**src/rtl/mux_handshake_receiver_mc.sv**
```systemverilog
// Multi-channel receiving end of a 4-phase req/ack CDC handshake.
// Requests are synchronised, and captured words are merged round-robin into one valid/ready stream.
module mux_handshake_receiver_mc #(
    parameter  int SYNC_STAGES = 2,
    parameter  int DATA_WIDTH  = 8,
    parameter  int CHANNELS    = 4,
    localparam int CHAN_W      = (CHANNELS > 1) ? $clog2(CHANNELS) : 1
) (
    input  logic                           i_clk,
    input  logic                           i_arst_n,
    input  logic [CHANNELS-1:0]            i_req,
    input  logic [CHANNELS*DATA_WIDTH-1:0] i_data,
    output logic [CHANNELS-1:0]            o_ack,
    output logic                           o_valid,
    input  logic                           i_ready,
    output logic [DATA_WIDTH-1:0]          o_data,
    output logic [CHAN_W-1:0]              o_chan,
    output logic [CHANNELS-1:0]            o_err
);

    typedef enum logic [1:0] {
        ST_IDLE,
        ST_PEND,
        ST_ACK
    } state_e;

    logic [CHANNELS-1:0]   sync_q [SYNC_STAGES];
    logic [CHANNELS-1:0]   req_s;
    state_e                state_q [CHANNELS];
    state_e                state_d [CHANNELS];
    logic [DATA_WIDTH-1:0] hold_q  [CHANNELS];
    logic [CHANNELS-1:0]   err_q, err_d;
    logic [CHANNELS-1:0]   pend;
    logic [CHAN_W-1:0]     ptr_q;
    logic                  valid_q;
    logic [DATA_WIDTH-1:0] data_q;
    logic [CHAN_W-1:0]     chan_q;
    logic                  slot_free;
    logic                  grant_valid;
    logic [CHAN_W-1:0]     grant_idx;

    // Index arithmetic modulo CHANNELS without a divider: base < CHANNELS, offset <= CHANNELS.
    function automatic logic [CHAN_W-1:0] wrap_idx(input logic [CHAN_W-1:0] base, input int offset);
        int sum;
        sum = int'(base) + offset;
        if (sum >= CHANNELS) sum = sum - CHANNELS;
        return CHAN_W'(sum);
    endfunction

    // NOTE: every clocked process uses non-blocking assignments so all flops update from pre-edge values.
    always_ff @(posedge i_clk or negedge i_arst_n) begin
        if (!i_arst_n) begin
            for (int s = 0; s < SYNC_STAGES; s++) sync_q[s] <= '0;
        end else begin
            sync_q[0] <= i_req;
            for (int s = 1; s < SYNC_STAGES; s++) sync_q[s] <= sync_q[s-1];
        end
    end

    assign req_s     = sync_q[SYNC_STAGES-1];
    assign slot_free = ~valid_q | i_ready;

    always_comb begin
        for (int c = 0; c < CHANNELS; c++) pend[c] = (state_q[c] == ST_PEND);
    end

    // Round-robin search starting at the pointer; only grants when the output slot can take a word.
    always_comb begin
        grant_valid = 1'b0;
        grant_idx   = '0;
        if (slot_free) begin
            for (int i = 0; i < CHANNELS; i++) begin
                if (!grant_valid && pend[wrap_idx(ptr_q, i)]) begin
                    grant_valid = 1'b1;
                    grant_idx   = wrap_idx(ptr_q, i);
                end
            end
        end
    end

    // NOTE: next-state signals get a default before the case so no path leaves them unassigned (no latches).
    always_comb begin
        err_d = err_q;
        for (int c = 0; c < CHANNELS; c++) begin
            state_d[c] = state_q[c];
            case (state_q[c])
                ST_IDLE: if (req_s[c]) state_d[c] = ST_PEND;
                ST_PEND: begin
                    // A withdrawn request is flagged, but the captured word is still delivered.
                    if (!req_s[c]) err_d[c] = 1'b1;
                    if (grant_valid && grant_idx == CHAN_W'(c)) state_d[c] = ST_ACK;
                end
                ST_ACK:  if (!req_s[c]) state_d[c] = ST_IDLE;
                default: state_d[c] = ST_IDLE;
            endcase
        end
    end

    always_ff @(posedge i_clk or negedge i_arst_n) begin
        if (!i_arst_n) begin
            for (int c = 0; c < CHANNELS; c++) begin
                state_q[c] <= ST_IDLE;
                hold_q[c]  <= '0;
            end
            err_q <= '0;
        end else begin
            for (int c = 0; c < CHANNELS; c++) begin
                state_q[c] <= state_d[c];
                // i_data is sampled only once req_s is high, so the sender guarantees it is stable.
                if (state_q[c] == ST_IDLE && req_s[c]) hold_q[c] <= i_data[c*DATA_WIDTH +: DATA_WIDTH];
            end
            err_q <= err_d;
        end
    end

    always_ff @(posedge i_clk or negedge i_arst_n) begin
        if (!i_arst_n) begin
            valid_q <= 1'b0;
            data_q  <= '0;
            chan_q  <= '0;
            ptr_q   <= '0;
        end else if (slot_free) begin
            if (grant_valid) begin
                valid_q <= 1'b1;
                data_q  <= hold_q[grant_idx];
                chan_q  <= grant_idx;
                ptr_q   <= wrap_idx(grant_idx, 1);
            end else begin
                valid_q <= 1'b0;
            end
        end
    end

    always_comb begin
        for (int c = 0; c < CHANNELS; c++) o_ack[c] = (state_q[c] == ST_ACK);
    end

    assign o_valid = valid_q;
    assign o_data  = data_q;
    assign o_chan  = chan_q;
    assign o_err   = err_q;

endmodule

```
**config.mk**
```make
export PLATFORM = asap7
export DESIGN_NAME = mux_handshake_receiver_mc
export DESIGN_NICKNAME = d
export VERILOG_FILES = /design/src/rtl/mux_handshake_receiver_mc.sv
export SDC_FILE = /design/constraint.sdc
export NUM_CORES = 1
export LEC_CHECK = 0
export BUFFER_PORTS_ARGS = -buffer_cell BUFx3_ASAP7_75t_R
export CAP_MARGIN = 20
export CORE_UTILIZATION = 55
export CORNER = TC
export CTS_BUF_LIST = BUFx8_ASAP7_75t_R BUFx16f_ASAP7_75t_R
export DETAILED_ROUTE_END_ITERATION = 10
export PLACE_DENSITY = 0.84
export SLEW_MARGIN = 15
export SYNTH_ARGS = -nofsm -noshare
export SYNTH_HDL_FRONTEND = slang
export SYNTH_SLANG_ARGS = --single-unit
```
**constraint.sdc**
```tcl
# times in ps, capacitances in fF
create_clock -name i_clk -period 405 [get_ports i_clk]
set_input_delay 81 -clock i_clk [delete_from_list [all_inputs] [get_ports i_clk]]
set_output_delay 81 -clock i_clk [all_outputs]
set_load 2 [all_outputs]
```
==> impl_metrics.json, run 1 <==
{
  "p_int_mw": 0.6236,
  "syn_inst": 306,
  "synth_area_leaders": "DFFASRHQNx1, AO21x1, NOR2x1",
  "grt_pass1_vias": 3095,
  "worstReg2RegStart": "ptr_q[1]$_DFFE_PN0P_",
  "hp-start": "i_req[3]",
  "fin_setup_tns_ps": 0,
  "die_w_um": 11.07,
  "period_minus_slack_ps": 380.4,
  "layout.nets": 461,
  "ir_worst_vdd_mv": 5.508,
  "drv_slew": 0,
  "worst_slew_pin_slew_ps": 189.3,
  "min_path_cells": 1,
  "yosys.area.top_type": "DFFASRHQNx1",
  "whs_ps": 28.93,
  "cellPowerDensity_nw_per_um2": 18100,
  "area_delta_synth_final_pct": 23.11,
  "syn-cell-area_um2": 45.24,
  "dp_hpwl_um": 624.9,
  "max_slew_margin": 0.4086,
  "final_antenna_net_count": 0,
  "drc_errors": 0,
  "cts_max_path_buffers": 2,
  "numCtsBuffers": 9,
  "crit_required_ps": 441,
  "drv_cap": 0,
  "gr-total-overflow": 0,
  "track_usage": 0.08771,
  "drive_above_1_share": 0.2418,
  "path_clk_slew_ps": 14,
  "worst-r2r-setup-slack_ps": 25,
  "finalCritPeriodShare": 0.9394,
  "synth-seq-area-share": 0.5446,
  "io_buffer_count": 57,
  "seqCellArea_um2": 24.64,
  "rsz0062_at_grt": "no",
  "cts_setup_buffers": 0,
  "total_power_mw": 1.008,
  "reg2regPathDepth": 7,
  "synth_top_area_share": 0.5446,
  "cts_tree": "done",
  "wl_per_cell_um": 1.707,
  "crit_type": "reg -> reg",
  "setup-violations-final": 0,
  "start_util": 0.5631,
  "cp.arrival_ps": 417,
  "worstReg2RegEnd": "o_data[6]$_DFFE_PN0P_",
  "fillers": 432,
  "final_cell_mix": "DFFASRHQNx1, TIEHIx1, BUFx3",
  "vias_per_cell": 6.451,
  "p_leak_nw": 35.23,
  "startpoint_type": "flop",
  "drt_first_pass_iters": 4,
  "finalHoldViolations": 0,
  "cts-root-buf": "BUFx8",
  "swShare": 0.3813,
  "p_seq_frac": 0.355,
  "synth-seq-cells": 65,
  "min_path_type": "in -> reg",
  "htreeDepth": 3,
  "p_switching_mw": 0.3844,
  "boundaryPins": 58,
  "grt_max_degree": 66,
  "pwr-share-comb": 0.485,
  "power.share.clock": 0.160,
  "gp_congestion": 0.5746,
  "status": "complete, no violations",
  "die-area_um2": 122.5,
  "drtIter0Drc": 186,
  "max_freq_mhz": 2629,
  "synth.avg_cell_area_um2": 0.1478,
  "grt_first_pass_wirelength_mm": 1.371,
  "critical_path.max_fanout": 23,
  "ys_types": 26,
  "clkLatencyLatePin_ps": 52,
  "post_cts_resized": 0,
  "worstHoldEndpoint": "sync_q[7]$_DFF_PN0_",
  "end_kind": "flop",
  "via_count": 3174,
  "ys_warn_count": 1,
  "cts.sinks": 65,
  "die_h_um": 11.07,
  "routed_wl_um": 840,
  "row_count": 33,
  "cts_hold_buf": 0,
  "diodes": 0,
  "multi_input_area_um2": 16.83,
  "clock_skew_ps": 2.838,
  "core_area_um2": 80.35
}
## critical path, cell delays in order, from the launching register on
cell,delay (ps)
DFFASRHQNx1,71
INVx1,28
OR3x1,32
AO32x1,31
AO221x2,59
NAND2x2,66
AO221x1,51
AO21x2,20
## registers in the layout (all words and copies together) (netlist names)
| signal | flops |
|---|---|
| hold_q | 32 |
| o_chan | 2 |
| o_data | 8 |
| o_err | 4 |
| o_valid | 1 |
| ptr_q | 2 |
| req_s | 4 |
| state_q | 8 |
| sync_q | 4 |
## cell usage after synthesis
library cell	n
AND2x2	12
AND3x1	21
AND4x1	1
AO21x1	47
AO21x2	1
AO221x1	3
AO221x2	6
AO22x1	1
AO32x1	13
AOI22x1	6
BUFx2	11
BUFx3	2
BUFx6f	3
DFFASRHQNx1	65
INVx1	51
INVx4	1
NAND2x1	6
NAND2x2	1
NOR2x1	33
OA211x2	3
OA21x2	4
OR2x2	4
OR3x1	4
OR4x1	5
TIEHIx1	1
XNOR2x1	1
## through the flow
| stage | setup slack (ps) | std cells | utilization | cell area [um^2] |
|---|---|---|---|---|
| 6_report | 24.56 | 492 | 0.6932 | 55.70 |
| 5_1_grt | 18.55 | 492 | 0.6932 | 55.70 |
| 4_1_cts | 31.49 | 492 | 0.6932 | 55.70 |
| 3_5_place_dp | 32.74 | 477 | 0.6663 | 53.54 |
| 3_3_place_gp | 37.86 | 477 | 0.6663 | 53.54 |
| 2_1_floorplan | 90.64 | 370 | - | 48.04 |
## routing by layer
metal | wire length, um | up-vias | GRT usage
M1 | - | 1191 | -
M2 | 273 | 1690 | 0.1814
M3 | 418 | 244 | 0.1817
M4 | 97 | 49 | 0.02562
M5 | 51 | 0 | 0.04300
M6 | 0 | 0 | 0
M7 | 0 | - | 0
## final cells by class
type / count / share of cell area
flip-flops and latches: 65 / 0.4424
clock buffers: 11 / 0.03455
well taps: 66 / 0.03455
tie cells: 65 / 0.05105
multi-input cells: 172 / 0.3021
repair buffers: 57 / 0.08953
inverters: 52 / 0.04162
clock inverters: 4 / 0.004188
## worst max path at each step
stage,end,start,cells past startpoint,slack [ps]
after global routing,o_data[6]$_DFFE_PN0P_,state_q[7]$_DFFE_PN0P_,7,19
after floorplan,o_data[0]$_DFFE_PN0P_,state_q[7]$_DFFE_PN0P_,8,91
final,o_data[6]$_DFFE_PN0P_,ptr_q[1]$_DFFE_PN0P_,7,25
after detailed placement,o_data[6]$_DFFE_PN0P_,ptr_q[1]$_DFFE_PN0P_,7,33
after CTS,o_data[6]$_DFFE_PN0P_,state_q[7]$_DFFE_PN0P_,7,31
after global placement,o_data[6]$_DFFE_PN0P_,state_q[7]$_DFFE_PN0P_,7,38
## cell families (layout without fill, tap and decap cells)
| kind of cell | after synthesis | in the layout | share of synthesized area |
|---|---|---|---|
| compound gates | 84 | 84 | 0.1966 |
| buf+inv | 68 | 124 | 0.08250 |
| xor+xnor | 1 | 1 | 0.003867 |
| flops | 65 | 65 | 0.5446 |
| simple gates | 87 | 87 | 0.1714 |
| other cells | 1 | 65 | 0.0009668 |
## power by group through the flow
stage          logic, mW  clock network, mW  registers, mW
2_1_floorplan      0.434                  0          0.352
3_3_place_gp       0.478                  0          0.359
3_5_place_dp       0.484                  0          0.361
4_1_cts            0.486              0.162          0.358
5_1_grt            0.509              0.169          0.362
6_report           0.489              0.162          0.358
No activity file was read; power rests on OpenSTA's default activity.
==> run 2, diff against run 1 <==
--- a/config.mk
+++ b/config.mk
@@ -11,7 +11,7 @@
 export CORNER = TC
 export CTS_BUF_LIST = BUFx8_ASAP7_75t_R BUFx16f_ASAP7_75t_R
 export DETAILED_ROUTE_END_ITERATION = 10
-export PLACE_DENSITY = 0.84
+export PLACE_DENSITY = 0.77
 export SLEW_MARGIN = 15
 export SYNTH_ARGS = -nofsm -noshare
 export SYNTH_HDL_FRONTEND = slang
==> constraint.sdc (replaced) <==
# times in ps, capacitances in fF
create_clock -name i_clk -period 405 [get_ports i_clk]
set_input_delay 81 -clock i_clk [delete_from_list [all_inputs] [get_ports i_clk]]
set_output_delay 81 -clock i_clk [all_outputs]
set_load 0.5 [all_outputs]
==> impl_metrics.json, run 2 (synthesis gave the netlist of run 1 again) <==
{
  "top_register": "hold_q",
  "wl_m4_um": 94,
  "startpoint_type": "flop",
  "track_usage": 0.08785,
  "gr-total-overflow": 0,
  "max_slew_margin": 0.3311,
  "die_h_um": 11.07,
  "min_path_type": "in -> reg",
  "status": "complete, no violations",
  "core_area_um2": 80.35,
  "clkLatencyLatePin_ps": 52,
  "ir_worst_vdd_mv": 5.674,
  "fin_setup_tns_ps": 0,
  "die_w_um": 11.07,
  "drc_errors": 0,
  "m2_length_um": 281,
  "row_count": 33,
  "rsz0062_at_grt": "no",
  "worst-r2r-setup-slack_ps": 45,
  "boundaryPins": 58,
  "final_antenna_net_count": 0,
  "final_cell_mix": "DFFASRHQNx1, TIEHIx1, BUFx3",
  "drv_cap": 0,
  "routed_wl_um": 843,
  "numCtsBuffers": 9,
  "htreeDepth": 3,
  "worst_slew_pin_slew_ps": 214.0,
  "cts_max_path_buffers": 2,
  "p_leak_nw": 35.76,
  "grt_first_pass_wirelength_mm": 1.368,
  "dpl_cell_area_um2": 53.63,
  "path_clk_slew_ps": 14,
  "end_kind": "flop",
  "die-area_um2": 122.5,
  "gp_congestion": 0.5390,
  "layout.nets": 462,
  "dp_hpwl_um": 626.4,
  "start_util": 0.5631,
  "grt_max_degree": 66,
  "cts_hold_buf": 0,
  "cts_setup_buffers": 0,
  "area_delta_synth_final_pct": 23.85,
  "finalCritPeriodShare": 0.8892,
  "setup-violations-final": 0,
  "cp.arrival_ps": 395,
  "drive_above_1_share": 0.2459,
  "cts.sinks": 65,
  "io_buffer_count": 57,
  "max_freq_mhz": 2777,
  "post_cts_resized": 0,
  "finalHoldViolations": 0,
  "wl_m3_um": 426,
  "crit_required_ps": 440,
  "utilization": 0.6973,
  "cts_tree": "done",
  "total_power_mw": 1.013,
  "critical_path.max_fanout": 23,
  "period_minus_slack_ps": 360.1,
  "drt_first_pass_iters": 4,
  "diodes": 0,
  "final_cell_area_um2": 56.03,
  "crit_type": "reg -> reg",
  "grt_pass1_vias": 3014,
  "drtIter0Drc": 114,
  "largest_reg_flops": 32,
  "vias_per_cell": 6.391,
  "via_count": 3151,
  "cellPowerDensity_nw_per_um2": 18080,
  "drv_slew": 0,
  "cts-root-buf": "BUFx8",
  "clock_skew_ps": 3.100,
  "wl_per_cell_um": 1.710
}
-- run 2: cell count changes in the layout (fill, tap and decap cells not counted) --
| cell | delta |
|---|---|
| BUFx3 | +1 |
| INVx2 | -1 |
| BUFx8 | +2 |
| INVx1 | -1 |
-- run 2: path summary, 6_finish.rpt --
check                                startpoint  cells after the start                    end
setup / recovery           ptr_q[0]$_DFFE_PN0P_                      7  o_data[6]$_DFFE_PN0P_
hold / removal                         i_req[3]                      1    sync_q[7]$_DFF_PN0_
setup reg to reg           ptr_q[0]$_DFFE_PN0P_                      7  o_data[6]$_DFFE_PN0P_
hold reg to reg             sync_q[7]$_DFF_PN0_                      1     req_s[3]$_DFF_PN0_
max in group asynchronous              i_arst_n                      1     req_s[1]$_DFF_PN0_
min in group asynchronous              i_arst_n                      1   o_err[0]$_DFFE_PN0P_
-- run 2: area by class of cell --
| class | count | area (um^2) |
|---|---|---|
| timing repair buffer | 58 | 5.074 |
| inverter | 52 | 2.318 |
| fill | 447 | 24.32 |
| clock inverter | 2 | 0.1312 |
| clock buffer | 13 | 2.274 |
| tie | 65 | 2.843 |
| tap | 66 | 1.925 |
| sequential | 65 | 24.64 |
| multi-input combinational | 172 | 16.83 |
-- run 2: per-stage QoR --
step / hold slack [ps] / instances / setup WS [ps]
finish: 28.66 / 493 / 44.85
global route: 26.39 / 493 / 35.45
CTS: 28.18 / 493 / 46.43
detailed placement: 46.91 / 478 / 49.35
global placement: 46.95 / 478 / 53.33
floorplan: 46.63 / 370 / 90.66
-- run 2: report_power, final --
part	total (mW)	switching [mW]	internal, mW
registers	0.356	0.0596	0.296
logic	0.480	0.245	0.236
clock network	0.177	0.0674	0.110
total	1.01	0.372	0.641
-- run 2: critical path, stage by stage (launching register included) --
cell         delay (ps)
DFFASRHQNx1          71
INVx1                29
OR4x1                38
OA211x2              38
OA211x2              42
NAND2x2              54
AO221x1              50
AO21x2               20
-- run 2: layer usage --
metal,vias to the layer above,part of all wire,GRT usage
M7,-,0,0
M6,0,0,0
M5,0,0.049,0.03618
M4,43,0.11,0.02989
M3,219,0.51,0.1810
M2,1695,0.33,0.1851
M1,1194,-,-
==> run 3, diff against run 2 <==
--- a/config.mk
+++ b/config.mk
@@ -7,11 +7,13 @@
 export LEC_CHECK = 0
 export BUFFER_PORTS_ARGS = -buffer_cell BUFx3_ASAP7_75t_R
 export CAP_MARGIN = 20
-export CORE_UTILIZATION = 55
+export CELL_PAD_IN_SITES_DETAIL_PLACEMENT = 1
+export CELL_PAD_IN_SITES_GLOBAL_PLACEMENT = 1
+export CORE_UTILIZATION = 47
 export CORNER = TC
-export CTS_BUF_LIST = BUFx8_ASAP7_75t_R BUFx16f_ASAP7_75t_R
+export CTS_BUF_LIST = BUFx8_ASAP7_75t_R
 export DETAILED_ROUTE_END_ITERATION = 10
-export PLACE_DENSITY = 0.77
+export PLACE_DENSITY = 0.81
 export SLEW_MARGIN = 15
 export SYNTH_ARGS = -nofsm -noshare
 export SYNTH_HDL_FRONTEND = slang
==> impl_metrics.json, run 3 (synthesis gave the netlist of run 1 again) <==
{
  "status": "complete, no violations",
  "via_count": 3177,
  "max_slew_margin": 0.3221,
  "layout.nets": 461,
  "die-area_um2": 139.5,
  "io_buffer_count": 57,
  "drive_above_1_share": 0.2418,
  "vias_per_cell": 6.380,
  "grtUsagem2": 0.1829,
  "final_antenna_net_count": 0,
  "gr-total-overflow": 0,
  "worst-r2r-setup-slack_ps": 21,
  "boundaryPins": 58,
  "fin_setup_tns_ps": 0,
  "setup-violations-final": 0,
  "finalCritPeriodShare": 0.9478,
  "crit_slowest_cell": "DFFASRHQNx1",
  "diodes": 0,
  "ir_worst_vdd_mv": 6.261,
  "worst_slew_pin_slew_ps": 216.9,
  "grt_pass1_vias": 3143,
  "total_power_mw": 1.002,
  "cts-root-buf": "BUFx8",
  "drv_slew": 0,
  "die_w_um": 11.81,
  "numCtsBuffers": 9,
  "drtIter0Drc": 94,
  "htreeDepth": 3,
  "period_minus_slack_ps": 383.9,
  "track_usage": 0.08585,
  "area_delta_synth_final_pct": 23.49,
  "routed_wl_um": 928,
  "wl_m4_um": 79,
  "globalRoutem3Util": 0.1806,
  "fillers": 694,
  "top_register": "hold_q",
  "whs_ps": 28.37,
  "wl_m3_um": 483,
  "die_h_um": 11.81,
  "max_freq_mhz": 2605,
  "cts_hold_buf": 0,
  "worstReg2RegEnd": "o_data[6]$_DFFE_PN0P_",
  "rsz0062_at_grt": "no",
  "cellPowerDensity_nw_per_um2": 17930,
  "drc_errors": 0,
  "startpoint_type": "flop",
  "row_count": 36,
  "busiest_layer": "M2",
  "cts_max_path_buffers": 2,
  "min_path_type": "in -> reg",
  "gp_congestion": 0.5473,
  "grt_first_pass_wirelength_mm": 1.501,
  "core_area_um2": 95.00,
  "cts_setup_buffers": 0,
  "clock_skew_ps": 3.299,
  "end_kind": "flop",
  "crit_type": "reg -> reg",
  "cts.sinks": 65,
  "utilization": 0.5881,
  "post_cts_resized": 0,
  "critPathLaunch": "ptr_q[1]$_DFFE_PN0P_",
  "dp_hpwl_um": 679.2,
  "grt_max_degree": 66,
  "final_cell_mix": "DFFASRHQNx1, TIEHIx1, BUFx3",
  "critical_path.max_fanout": 23,
  "drt_first_pass_iters": 5,
  "drv_cap": 0,
  "cts_tree": "done",
  "grt_util_m4": 0.03228,
  "reg2regPathDepth": 7,
  "worstReg2RegStart": "ptr_q[1]$_DFFE_PN0P_",
  "slowest_delay_ps": 70,
  "p_leak_nw": 35.23,
  "path_clk_slew_ps": 15,
  "cp_cell_sequence": "INVx1 -> OR3x1 -> AO32x1 -> AO221x2 -> NAND2x2 -> AO221x1 -> AO21x2",
  "crit_required_ps": 440,
  "start_util": 0.4762,
  "largest_reg_flops": 32,
  "wl_per_cell_um": 1.863,
  "m2_length_um": 330,
  "finalHoldViolations": 0,
  "clkLatencyLatePin_ps": 53,
  "cp.arrival_ps": 419,
  "endpoint": "o_data[6]$_DFFE_PN0P_"
}
## run 3: area by class of cell
class,instances,area [um^2],area share
clock buffers,11,1.925,0.03445
clock inverters,4,0.2333,0.004175
inverters,52,2.318,0.04149
multi-input cells,172,16.83,0.3011
flip-flops and latches,65,24.64,0.4410
well taps,72,2.100,0.03758
tie cells,65,2.843,0.05089
repair buffers,57,4.986,0.08925
## run 3: power breakdown
part / total (mW) / internal, mW / switching, mW
Sequential: 0.358 / 0.296 / 0.0622
Clock: 0.163 / 0.0942 / 0.0693
Combinational: 0.480 / 0.233 / 0.247
Total: 1.00 / 0.623 / 0.379
## run 3: worst min path at each step
stage | start | end | slack [ps] | depth (start not counted)
6_report | i_req[1] | sync_q[5]$_DFF_PN0_ | 28 | 1
4_1_cts | i_req[1] | sync_q[5]$_DFF_PN0_ | 29 | 1
5_1_grt | i_req[0] | sync_q[4]$_DFF_PN0_ | 27 | 1
3_5_place_dp | sync_q[6]$_DFF_PN0_ | req_s[2]$_DFF_PN0_ | 48 | 1
3_3_place_gp | sync_q[4]$_DFF_PN0_ | req_s[0]$_DFF_PN0_ | 47 | 1
2_1_floorplan | sync_q[4]$_DFF_PN0_ | req_s[0]$_DFF_PN0_ | 47 | 1
## run 3: stage by stage
stage / instance area [um^2] / cells / worst slack [ps]
finish: 55.87 / 498 / 21.14
global route: 55.87 / 498 / 11.83
CTS: 55.87 / 498 / 25.81
detailed placement: 53.71 / 483 / 28.51
global placement: 53.71 / 483 / 33.14
floorplan: 48.04 / 370 / 90.66
## run 3: critical path: cells and delay by family (launching register included)
kind / cells / cell delay [ps]
buffers and inverters: 1 / 27
flip-flops: 1 / 70
AND/OR/NAND/NOR: 2 / 102
AO/OA/AOI/OAI: 4 / 164
## run 3: layer usage
metal	vias to the layer above	part of all wire
M1	1191	-
M2	1758	0.36
M3	183	0.52
M4	45	0.085
M5	0	0.037
M6	0	0
M7	-	0
